$ cat src/rtl/uart_rx.sv
// uart_rx - 8N1 UART serial receiver.
//
// Samples the asynchronous serial line on the system clock, recovers framed
// bytes (1 start, 8 data LSB first, 1 stop) and reports each good byte with a
// one-cycle valid strobe, or a one-cycle framing-error strobe when the stop
// bit is low.
//
// Parameters:
//   clock_rate  system clock frequency in Hz
//   baud_rate   line rate in bits/s; clock_rate / baud_rate must be an even
//               integer of at least 4
//
// Ports:
//   clock         in   system clock, rising edge
//   reset         in   synchronous active-high reset
//   ser_rx        in   asynchronous serial line, idle high
//   rx_data       out  last good byte
//   rx_valid      out  one-cycle pulse, rx_data updated on the same edge
//   rx_frame_err  out  one-cycle pulse when the stop bit is sampled low
//   rx_busy       out  high whenever the receiver is not idle
//
// Build option:
//   UART_RX_MAJORITY_EN  when defined, every start/data/stop sample is the
//                        2-of-3 majority of the synchronized line over the
//                        last three cycles of the bit; latency is unchanged.
module uart_rx #(
  parameter int unsigned clock_rate = 8000000,
  parameter int unsigned baud_rate  = 1000000
) (
  input  logic       clock,
  input  logic       reset,
  input  logic       ser_rx,
  output logic [7:0] rx_data,
  output logic       rx_valid,
  output logic       rx_frame_err,
  output logic       rx_busy
);

  localparam int unsigned clocks_per_bit = clock_rate / baud_rate;
  localparam int unsigned DW             = $clog2(clocks_per_bit);

  // Half-bit load lands the start sample at the bit center; full-bit load
  // steps from center to center afterwards.
  localparam logic [DW-1:0] HALF_LOAD = DW'(clocks_per_bit / 2 - 1);
  localparam logic [DW-1:0] FULL_LOAD = DW'(clocks_per_bit - 1);
  localparam logic [DW-1:0] DLY_ONE   = DW'(1);

  localparam logic [2:0] S_IDLE      = 3'd0;
  localparam logic [2:0] S_START     = 3'd1;
  localparam logic [2:0] S_DATA      = 3'd2;
  localparam logic [2:0] S_STOP      = 3'd3;
  localparam logic [2:0] S_WAIT_HIGH = 3'd4;

  if ((clocks_per_bit < 4) || ((clocks_per_bit % 2) != 0) ||
      ((clocks_per_bit * baud_rate) != clock_rate)) begin : g_bad_rate
    $error("uart_rx: clock_rate/baud_rate must be an even integer >= 4");
  end

  logic [1:0]    sync_q, sync_d;
  logic [2:0]    state_q, state_d;
  logic [DW-1:0] delay_q, delay_d;
  logic [2:0]    bit_cnt_q, bit_cnt_d;
  logic [7:0]    shift_q, shift_d;
  logic [7:0]    rx_data_q, rx_data_d;
  logic          rx_valid_q, rx_valid_d;
  logic          rx_frame_err_q, rx_frame_err_d;

  logic rx_s;
  logic sample;

  // Two-flop synchronizer; only the second stage feeds any decision.
  assign sync_d = {sync_q[0], ser_rx};
  assign rx_s   = sync_q[1];

`ifdef UART_RX_MAJORITY_EN
  // hist_q holds rx_s from the previous two cycles, i.e. at delay 2 and 1
  // when the decision is taken at delay 0.
  logic [1:0] hist_q, hist_d;

  assign hist_d = {hist_q[0], rx_s};
  assign sample = (hist_q[1] & hist_q[0]) | (hist_q[1] & rx_s) |
                  (hist_q[0] & rx_s);
`else
  assign sample = rx_s;
`endif

  always_comb begin
    // NOTE: every next-state signal gets a default first, so no path through
    // the case statement leaves one unassigned and no latch is inferred.
    state_d        = state_q;
    delay_d        = delay_q;
    bit_cnt_d      = bit_cnt_q;
    shift_d        = shift_q;
    rx_data_d      = rx_data_q;
    rx_valid_d     = 1'b0;
    rx_frame_err_d = 1'b0;

    case (state_q)
      S_IDLE: begin
        if (!rx_s) begin
          state_d = S_START;
          delay_d = HALF_LOAD;
        end
      end

      S_START: begin
        if (delay_q != '0) begin
          delay_d = delay_q - DLY_ONE;
        end else if (sample) begin
          // Line went back high before the start-bit center: noise.
          state_d = S_IDLE;
        end else begin
          state_d   = S_DATA;
          delay_d   = FULL_LOAD;
          bit_cnt_d = 3'd0;
        end
      end

      S_DATA: begin
        if (delay_q != '0) begin
          delay_d = delay_q - DLY_ONE;
        end else begin
          shift_d   = {sample, shift_q[7:1]};
          delay_d   = FULL_LOAD;
          bit_cnt_d = bit_cnt_q + 3'd1;
          if (bit_cnt_q == 3'd7) begin
            state_d = S_STOP;
          end
        end
      end

      S_STOP: begin
        if (delay_q != '0) begin
          delay_d = delay_q - DLY_ONE;
        end else if (sample) begin
          rx_data_d  = shift_q;
          rx_valid_d = 1'b1;
          state_d    = S_IDLE;
        end else begin
          rx_frame_err_d = 1'b1;
          state_d        = S_WAIT_HIGH;
        end
      end

      S_WAIT_HIGH: begin
        // A held-low line (break) must not be mistaken for a new start bit.
        if (rx_s) begin
          state_d = S_IDLE;
        end
      end

      default: state_d = S_IDLE;
    endcase
  end

  always_ff @(posedge clock) begin
    // NOTE: sequential state uses non-blocking assignments so every flop
    // samples the pre-edge values regardless of statement order.
    if (reset) begin
      sync_q         <= 2'b11;
      state_q        <= S_IDLE;
      delay_q        <= '0;
      bit_cnt_q      <= 3'd0;
      shift_q        <= 8'h00;
      rx_data_q      <= 8'h00;
      rx_valid_q     <= 1'b0;
      rx_frame_err_q <= 1'b0;
`ifdef UART_RX_MAJORITY_EN
      hist_q         <= 2'b11;
`endif
    end else begin
      sync_q         <= sync_d;
      state_q        <= state_d;
      delay_q        <= delay_d;
      bit_cnt_q      <= bit_cnt_d;
      shift_q        <= shift_d;
      rx_data_q      <= rx_data_d;
      rx_valid_q     <= rx_valid_d;
      rx_frame_err_q <= rx_frame_err_d;
`ifdef UART_RX_MAJORITY_EN
      hist_q         <= hist_d;
`endif
    end
  end

  assign rx_data      = rx_data_q;
  assign rx_valid     = rx_valid_q;
  assign rx_frame_err = rx_frame_err_q;
  assign rx_busy      = (state_q != S_IDLE);

endmodule

$ cat config.mk
export PLATFORM = ihp-sg13g2
export DESIGN_NAME = uart_rx
export DESIGN_NICKNAME = d
export VERILOG_FILES = /design/src/rtl/uart_rx.sv
export SDC_FILE = /design/constraint.sdc
export NUM_CORES = 1
export LEC_CHECK = 0
export ABC_AREA = 1
export BUFFER_PORTS_ARGS = -buffer_cell sg13g2_buf_2
export CAP_MARGIN = 10
export CORE_MARGIN = 20
export CORE_UTILIZATION = 25
export DETAILED_ROUTE_END_ITERATION = 16
export SYNTH_ARGS = -nofsm -noshare
export SYNTH_HDL_FRONTEND = slang
export SYNTH_SLANG_ARGS = --single-unit
$ cat constraint.sdc
create_clock -name clock -period 2 [get_ports clock]
set_input_delay 0 -clock clock [delete_from_list [all_inputs] [get_ports clock]]
set_output_delay 0 -clock clock [all_outputs]
set_load 0.01 [all_outputs]
==> metrics.yaml, run 1 <==
timing:
  rsz0062_at_grt: "no"
  fin_skew_ns: 0.00409
  fmax_mhz: 873
  maxSlewHeadroom_pct: 92.0
  slew_viol_final: 0
  fin_crit_sh_pct: 57.3
  drv_fanout: 0
  min_period_ns: 1.15
  hold_viol: 0
  totalNegativeSetupSlack_ns: 0
  worst_slew_pin_slew_ns: 0.200
  finalSetupViolCount: 0
route:
  via_count: 1147
  routed_via_density: 5.05
  wirelength_mm: 3.81
  drt_iter0_markers: 77
  post_drt_wl_per_cell_um: 16.8
  dr.pass1.iters: 4
  drtAntennaViolNets: 0
  drc_errors: 0
grt:
  antenna_found_initial: 0
  grt_pass1_wl_mm: 6.51
  use_metal2_pct: 8.05
  busiest_layer: "Metal2"
  grt_usage_pct: 2.98
  grt_util_metal4_pct: 0
  gr-total-overflow: 0
  use_metal3_pct: 4.35
  grt_pass1_vias: 1149
  grt_max_degree: 9
yosys:
  syn-instance-count: 169
  yosys_warnings: 1
  synth_top_area_cell: "dfrbpq_1"
  synth_most_common_cell: "dfrbpq_1"
  ys.flop_type: "dfrbpq_1"
  netlist_top_cells_count: "29 x dfrbpq_1, 25 x inv_1, 21 x a21oi_1"
  avgSynthCellArea_um2: 15.2
  synth_top_area_share_pct: 55.1
  synth_area_leaders: "dfrbpq_1 55%, a21oi_1 7.4%, o21ai_1 6.7%, nand2_1 5.6%, inv_1 5.3%"
  yosys_register_bits: 29
  ys_types: 19
  yosysSeqAreaShare_pct: 55.1
  syn_area_um2: 2580
clocking:
  path_clk_slew_ns: 0.04
  cts.path.max_buffers: 2
  cts_sinks: 29
  clock-root-buffer: "buf_4"
  htree_levels: 3
  cts_buffers: 9
  tritoncts: "done"
  clock_latency_ns: 0.22
  cts_resized: 0
layout:
  nNetsFinal: 229
  register_area_um2: 1420
  syn_to_final_growth_pct: 19.0
  drive_gt1_share_pct: 13.7
  multi_input_area_um2: 943
  fin_util_pct: 30.8
  antenna_cells: 0
  nFillCells: 689
die:
  core_um2: 9950
  io_pins: 14
  taps: 0
  dieArea_um2: 20000
  dieHeight_um: 142
  start_util_pct: 25.9
  die_w_um: 142
  num_rows: 26
status:
  outcome: "finished, final reports clean"
pwr:
  p_switching_uw: 436
  clkPwrFrac_pct: 18.5
  power.share.switching_pct: 25.7
  p_leak_nw: 437
  p_comb_share_pct: 23.0
  powerDensity_nw_per_um2: 552
  peakVddDrop_mv: 2.43
  power.internal_mw: 1.26
  seqPwrFrac_pct: 58.4
worst_setup_path:
  worst_path_max_delay_cell: "dfrbpq_1"
  required_ns: 2.09
  reg2reg_depth: 7
  cp_max_fo: 8
  arrival_ns: 1.24
  path_cells: "nor2_2 > nand2_2 > nor2_2 > buf_1 > buf_1 > o21ai_1 > a21oi_1"
  worstSetupPathType: "reg2reg"
  cp_slowest_stage_delay_ns: 0.22
  start_kind: "flop"
  cp-end-kind: "flop"
place:
  gp_congestion: 0.461
  dp_hpwl_mm: 2.90
  numPortBuffers: 13
run:
  cap_viol_max_count: 0
hold_path:
  hold_depth: 1
  hp-class: "reg2reg"
-- cells in the final DEF, fill, tap and decap left out --
cell           count
nor2_1            18
or2_1              1
nor2_2             4
nor2b_1            8
nand3b_1           1
tiehi             29
nand2_2            3
nand3_1            6
inv_2              1
o21ai_1           19
nor3_2             1
buf_1              7
nand2b_1           3
nand2_1           20
buf_4              9
dfrbpq_1          29
buf_2             13
inv_1             28
nor3_1             4
a21oi_1           21
dlygate4sd3_1      2
-- sequential cells by signal (all words and copies together) (netlist names) --
signal        count
bit_cnt_q         3
delay_q           3
rx_valid          1
rx_frame_err      1
shift_q           8
rx_data           8
sync_q            2
state_q           3
-- per-stage QoR --
stage	power (mW)	worst slack, ns	std cells	instance area (um2)	hold slack, ns
finish	1.69	0.855	227	3070	0.262
global route	1.80	0.712	227	3070	0.273
CTS	1.71	0.836	227	3070	0.266
detailed placement	1.39	0.847	213	2890	0.164
global placement	1.37	0.921	213	2890	0.161
floorplan	1.30	1.11	197	2780	0.0527
-- final cells by class --
| type | count | share of cell area, % |
|---|---|---|
| clock buffer | 9 | 4.26 |
| multi-input combinational | 109 | 30.8 |
| timing repair buffer | 22 | 6.57 |
| inverter | 26 | 4.67 |
| clock inverter | 3 | 0.533 |
| tie | 29 | 6.86 |
| sequential | 29 | 46.3 |
-- logic make-up after synthesis --
family / after synthesis / synth area share [%]
AND/OR/NAND/NOR: 69 / 22.5
buffers and inverters: 30 / 7.96
other: 1 / 0.282
flip-flops: 29 / 55.1
AO/OA/AOI/OAI: 40 / 14.1
-- path summary, 6_finish.rpt --
kind | from | to | slack (ns)
setup / recovery | delay_q[1] | shift_q[5] | 0.85
setup reg to reg | delay_q[1] | shift_q[5] | 0.85
hold reg to reg | sync_q[0] | sync_q[1] | 0.26
hold / removal | sync_q[0] | sync_q[1] | 0.26
-- critical path: cells and delay by family, from the launching register on --
kind            cells  cell delay, ns
compound gates      2            0.16
buf+inv             2            0.34
flops               1            0.22
simple gates        3            0.29
-- power groups by stage --
stage	sequential, mW	clock [mW]	combinational [mW]
6_report	0.990	0.314	0.390
5_1_grt	0.998	0.348	0.455
4_1_cts	0.990	0.323	0.393
3_5_place_dp	0.999	0	0.388
3_3_place_gp	0.994	0	0.380
2_1_floorplan	0.987	0	0.310
-- layer usage --
metal | wire length [um] | up-vias | part of all wire (%)
Metal1 | - | 649 | -
Metal2 | 2120 | 478 | 56
Metal3 | 1600 | 20 | 42
Metal4 | 85 | 0 | 2.2
Metal5 | 0 | - | 0
-- timing repair --
item / CTS / global route
hold buffers: 2 / 0
setup buffers: 0 / 0
endpoints found under the hold margin: 7 / 0
(Power assumes the default switching activity.)
==> run 2: changes to the inputs <==
--- a/config.mk
+++ b/config.mk
@@ -5,7 +5,7 @@
 export SDC_FILE = /design/constraint.sdc
 export NUM_CORES = 1
 export LEC_CHECK = 0
-export ABC_AREA = 1
+export ABC_AREA = 0
 export BUFFER_PORTS_ARGS = -buffer_cell sg13g2_buf_2
 export CAP_MARGIN = 10
 export CORE_MARGIN = 20
==> constraint.sdc (replaced) <==
create_clock -name clock -period 1.04 [get_ports clock]
set_input_delay 0 -clock clock [delete_from_list [all_inputs] [get_ports clock]]
set_output_delay 0 -clock clock [all_outputs]
set_load 0.01 [all_outputs]
==> run 2 against run 1 <==
Design area grew 3.4%. Sequential cell count is the same. Largest power group unchanged. Critical endpoint is now bit_cnt_q[2]. First-iteration DRC count shrank 66%. Critical path type unchanged.
==> metrics.yaml, run 2 <==
status:
  outcome: "finished, final reports clean"
die:
  die_w_um: 141  # about the same
  core_um2: 9910  # -0.47%
  io_pins: 14  # unchanged
  num_rows: 26  # unchanged
  dieHeight_um: 141  # about the same
  start_util_pct: 25.9  # +0.050 points
  dieArea_um2: 20000  # -0.20%
  taps: 0  # unchanged
clocking:
  clock-root-buffer: "buf_4"
  path_clk_slew_ns: 0.04  # about the same
  cts_buffers: 9  # unchanged
  cts.path.max_buffers: 2  # unchanged
  cts_sinks: 29  # unchanged
  htree_levels: 3  # unchanged
  tritoncts: "done"
  clock_latency_ns: 0.22  # about the same
pwr:
  clkPwrFrac_pct: 26.8  # +8.3 points
  p_leak_nw: 428  # -2.2%
  seqPwrFrac_pct: 69.3  # +11 points
  powerDensity_nw_per_um2: 693  # +25%
  p_switching_uw: 326  # -25%
  power.internal_mw: 1.87  # +49%
  power.share.switching_pct: 14.8  # -11 points
  finalPower_mw: 2.20  # +30%
  p_comb_share_pct: 3.9  # -19 points
  peakVddDrop_mv: 6.16  # +150%
grt:
  grt_usage_pct: 2.96  # -0.027 points
  grt_max_degree: 9  # unchanged
  gr-total-overflow: 0  # unchanged
  grt_pass1_vias: 1160  # +0.96%
  grt_pass1_wl_mm: 6.37  # -2.1%
  antenna_found_initial: 0  # unchanged
worst_setup_path:
  arrival_ns: 1.06  # -0.18 ns
  cp-end-kind: "flop"
  start_kind: "flop"
  worstSetupPathType: "reg2reg"
  cp_max_fo: 5  # -3
  required_ns: 1.12  # -0.97 ns
yosys:
  ys.flop_type: "dfrbpq_1"
  yosys_register_bits: 29  # unchanged
  syn_area_um2: 2570  # -0.28%
  synth_top_area_share_pct: 55.3  # +0.16 points
  avgSynthCellArea_um2: 17.4  # +14%
  syn-instance-count: 148  # -12%
  yosys_warnings: 1  # unchanged
  synth_top_area_cell: "dfrbpq_1"
  netlist_top_cells_count: "29 x dfrbpq_1, 28 x nand2_1, 19 x a21oi_1"
  ys_types: 25  # +6
  synth_area_leaders: "dfrbpq_1 55%, nand2_1 7.9%, a21oi_1 6.7%, a21oi_2 4.5%, nand2_2 3.8%"
  synth_most_common_cell: "dfrbpq_1"
  yosysSeqAreaShare_pct: 55.3  # +0.16 points
route:
  via_count: 1098  # -4.3%
  drc_errors: 0  # unchanged
  wl_metal3_mm: 1.56  # -2.7%
  wirelength_mm: 3.82  # +0.34%
  wl_metal2_mm: 2.23  # +5.2%
  post_drt_wl_per_cell_um: 17.9  # +6.4%
  drtAntennaViolNets: 0  # unchanged
  routed_via_density: 5.13  # +1.5%
  metal4WireLength_um: 31  # -64%
  dr.pass1.iters: 5  # +1
  drt_iter0_markers: 26  # -66%
place:
  numPortBuffers: 13  # unchanged
  gp_congestion: 0.461  # about the same
  dpl-instance-area_um2: 2940  # +1.8%
  dp_hpwl_mm: 2.92  # +0.87%
timing:
  worst_slew_pin_slew_ns: 0.290  # +0.0900 ns
  fin_skew_ns: 0.00315  # -0.000940 ns
  maxSlewHeadroom_pct: 88.4  # -3.6 points
  hold_viol: 0  # unchanged
  fmax_mhz: 1020  # +17%
  finalSetupViolCount: 0  # unchanged
  min_period_ns: 0.983  # -0.163 ns
  rsz0062_at_grt: "yes"
  totalNegativeSetupSlack_ns: 0  # unchanged
  slew_viol_final: 0  # unchanged
  timing.hold.ws_ns: 0.286  # +0.0233 ns
  fin_crit_sh_pct: 94.5  # +37 points
  drv_fanout: 0  # unchanged
layout:
  nNetsFinal: 216  # -5.7%
  final_common_cell: "tiehi"
  multi_input_area_um2: 1000  # +6.0%
  syn_to_final_growth_pct: 23.4
  drive_gt1_share_pct: 23.8  # +10 points
  register_area_um2: 1420  # +0.25%
  mostFrequentLayoutCells: "29 x tiehi, 28 x nand2_1, 27 x dfrbpq_1"
  finish.instance_area_um2: 3170  # +3.4%
  antenna_cells: 0  # unchanged
  fin_util_pct: 32.0  # +1.2 points
  nFillCells: 682  # -1.0%
hold_path:
  hp-class: "reg2reg"
run:
  cap_viol_max_count: 0  # unchanged
-- run 2: changes by cell type after synthesis, sizes merged, moves of 5 or more --
| cell | before | now |
|---|---|---|
| a21oi | 21 | 27 |
| buf | 4 | 9 |
| inv | 26 | 6 |
| nand2 | 23 | 37 |
| nand3 | 6 | 1 |
| nor2 | 22 | 5 |
| nor2b | 8 | 3 |
| o21ai | 19 | 5 |
-- run 2: timing repair --
action | CTS | global route
setup buffers | 0 | 3
hold buffers | 2 | 0
gates resized for setup | 0 | 7
hold endpoints to repair | 5 | 0
endpoints found under the setup margin | 0 | 14
-- run 2: cell type report --
cell class,count,share of cell area [%]
multi-input combinational,103,31.5
sequential,29,44.9
inverter,6,1.03
tie,29,6.64
clock inverter,3,0.515
clock buffer,9,4.12
timing repair buffer,35,11.3
-- run 2: worst max-delay path, stage by stage (launching register included) --
cell and delay [ns]:
dfrbpq_2 0.19, nor4_2 0.23, buf_2 0.16, nand4_1 0.10
a221oi_1 0.16
-- run 2: kinds of logic after synthesis --
logic type / synth area share (%)
and+or+nand+nor: 23.2
buffers and inverters: 5.79
DFF: 55.3
other: 0.282
muxes: 1.41
AOI/OAI and AO/OA: 14.0
-- run 2: worst paths after layout --
path,endpoint,slack (ns),cells past startpoint,from
setup / recovery,bit_cnt_q[2],0.06,4,delay_q[0]
hold / removal,sync_q[1],0.29,1,sync_q[0]
setup reg to reg,bit_cnt_q[2],0.06,4,delay_q[0]
hold reg to reg,sync_q[1],0.29,1,sync_q[0]
-- run 2: per-layer routing --
layer,track usage [%],share of wire (%)
Metal5,0,0
Metal3,4.30,41
Metal4,0,0.81
Metal2,8.00,58
-- run 2: per-stage QoR --
stage / setup WS, ns / instances
after floorplan: 0.0224 / 176
after detailed placement: 0.0213 / 197
after global placement: 0.0487 / 197
after global routing: -0.00226 / 214
after CTS: 0.0104 / 211
final: 0.0575 / 214
-- run 2: power by group through the flow --
stage | registers, mW | clock network, mW | logic, mW
4_1_cts | 1.52 | 0.606 | 0.0830
3_5_place_dp | 1.54 | 0 | 0.0782
2_1_floorplan | 1.54 | 0 | 0.0541
5_1_grt | 1.52 | 0.657 | 0.100
3_3_place_gp | 1.54 | 0 | 0.0768
6_report | 1.52 | 0.589 | 0.0863
==> run 3: changes to the inputs <==
--- a/config.mk
+++ b/config.mk
@@ -11,6 +11,7 @@
 export CORE_MARGIN = 20
 export CORE_UTILIZATION = 25
 export DETAILED_ROUTE_END_ITERATION = 16
+export PLACE_DENSITY = 0.54
 export SYNTH_ARGS = -nofsm -noshare
 export SYNTH_HDL_FRONTEND = slang
 export SYNTH_SLANG_ARGS = --single-unit
==> run 3 against run 2 <==
Non-clock buffer count is 2 lower. Design area decreased by 1.2%. Power rose by 0.23%. First-iteration DRC count grew 130%. Clock-buffer cell count did not move. Worst hold slack hardly changed. Die area did not move. Sequential share of layout area increased by 0.49 points.
==> metrics.yaml, run 3 (synthesis results as in run 2) <==
layout:
  finish.instance_area_um2: 3130  # -1.2%
  antenna_cells: 0  # unchanged
  final_common_cell: "tiehi"
  syn_to_final_growth_pct: 22.0
  drive_gt1_share_pct: 22.6  # -1.2 points
  mostFrequentLayoutCells: "29 x tiehi, 28 x nand2_1, 28 x dfrbpq_1"
  nNetsFinal: 214  # -0.93%
  fin_util_pct: 31.6  # -0.38 points
worst_setup_path:
  start_kind: "flop"
  cp_slowest_stage_delay_ns: 0.21  # -0.02 ns
  reg2reg_from: "delay_q[2]"
  path_cells: "nor4_2 > buf_1 > nand4_1 > a221oi_1"
  worstSetupPathType: "reg2reg"
  path_depth: 4  # unchanged
  worst_path_max_delay_cell: "nor4_2"
  critPathBufInv: 1  # unchanged
  reg2reg_depth: 4  # unchanged
  critPathTopFamily: "simple AND/OR/NAND/NOR gates"
  cp-end-kind: "flop"
  required_ns: 1.12  # about the same
  cp_max_fo: 5  # unchanged
  arrival_ns: 1.05  # about the same
  startpoint: "delay_q[2]"
place:
  numPortBuffers: 13  # unchanged
  dpl_worst_slack_ns: 0.0261  # +0.00485 ns
  dp_hpwl_mm: 3.02  # +3.1%
  gp_congestion: 0.456  # -1.1%
  dpl-instance-area_um2: 2920  # -0.43%
timing:
  totalNegativeSetupSlack_ns: 0  # unchanged
  fmax_mhz: 1030  # +1.0%
  hold_viol: 0  # unchanged
  fin_crit_sh_pct: 93.5  # -0.98 points
  min_period_ns: 0.972  # -0.0102 ns
  slew_viol_final: 0  # unchanged
  fin_ws_ns: 0.0676  # +0.0102 ns
  worst_slew_pin_slew_ns: 0.211  # -0.0798 ns
  fin_skew_ns: 0.00443  # +0.00128 ns
  timing.hold.ws_ns: 0.286  # +0.000472 ns
  rsz0062_at_grt: "yes"
  finalSetupViolCount: 0  # unchanged
  maxSlewHeadroom_pct: 91.6  # +3.2 points
  drv_fanout: 0  # unchanged
pwr:
  powerDensity_nw_per_um2: 703  # +1.5%
  peakVddDrop_mv: 4.51  # -27%
  p_leak_nw: 436  # +1.9%
route:
  drt_iter0_markers: 59  # +130%
  post_drt_wl_per_cell_um: 19.1  # +6.9%
  drc_errors: 0  # unchanged
  drtAntennaViolNets: 0  # unchanged
  via_count: 1096  # -0.18%
  dr.pass1.iters: 4  # -1
  wl_metal2_mm: 2.26  # +1.2%
  wl_metal3_mm: 1.74  # +12%
  wirelength_mm: 4.04  # +5.9%
  routed_via_density: 5.17  # +0.76%
  metal4WireLength_um: 45  # +45%
status:
  outcome: "finished, final reports clean"
die:
  die_w_um: 141  # unchanged
  core_um2: 9910  # unchanged
  taps: 0  # unchanged
  dieHeight_um: 141  # unchanged
  dieArea_um2: 20000  # unchanged
  num_rows: 26  # unchanged
  start_util_pct: 25.9  # unchanged
  io_pins: 14  # unchanged
hold_path:
  hold_start: "sync_q[0]"
  hold_depth: 1  # unchanged
  hp-class: "reg2reg"
clocking:
  clock_latency_ns: 0.22  # about the same
  tritoncts: "done"
  cts_buffers: 9  # unchanged
  htree_levels: 3  # unchanged
  path_clk_slew_ns: 0.04  # about the same
  cts.path.max_buffers: 2  # unchanged
  clock-root-buffer: "buf_4"
  cts_sinks: 29  # unchanged
grt:
  grt_pass1_wl_mm: 6.75  # +5.9%
  grt_max_degree: 9  # unchanged
  grt_usage_pct: 3.12  # +0.16 points
  grt_pass1_vias: 1161  # +0.086%
  gr-total-overflow: 0  # unchanged
  antenna_found_initial: 0  # unchanged
run:
  cap_viol_max_count: 0  # unchanged
[run 3: per-stage QoR]
stage,std cells,power (mW)
2_1_floorplan,176,1.59
5_1_grt,212,2.29
3_3_place_gp,196,1.61
4_1_cts,210,2.23
3_5_place_dp,196,1.61
6_report,212,2.20
[run 3: where the power goes]
| group | total (mW) | internal, mW | switching [mW] |
|---|---|---|---|
| Combinational | 0.0877 | 0.0314 | 0.0562 |
| Sequential | 1.52 | 1.51 | 0.00559 |
| Clock | 0.595 | 0.324 | 0.270 |
[run 3: repair_timing]
item	CTS	global route
gates resized for setup	0	5
hold buffers	2	0
setup buffers	0	2
endpoints found under the hold margin	5	0
endpoints found under the setup margin	0	16
[run 3: area by class of cell]
class	instances	area, um2
clock buffer	9	131
clock inverter	3	16.3
fill	659	6770
inverter	6	32.7
multi-input combinational	103	1000
sequential	29	1420
tie	29	210
timing repair buffer	33	321
[run 3: path summary, 6_finish.rpt]
check             slack [ns]           end
hold reg to reg         0.29     sync_q[1]
hold / removal          0.29     sync_q[1]
setup / recovery        0.07  bit_cnt_q[2]
setup reg to reg        0.07  bit_cnt_q[2]
[run 3: routing by layer]
metal / up-vias / share of wire, % / global-route usage [%]
Metal5: - / 0 / 0
Metal4: 0 / 1.1 / 0
Metal3: 8 / 43 / 4.85
Metal2: 473 / 56 / 8.02
Metal1: 615 / - / -
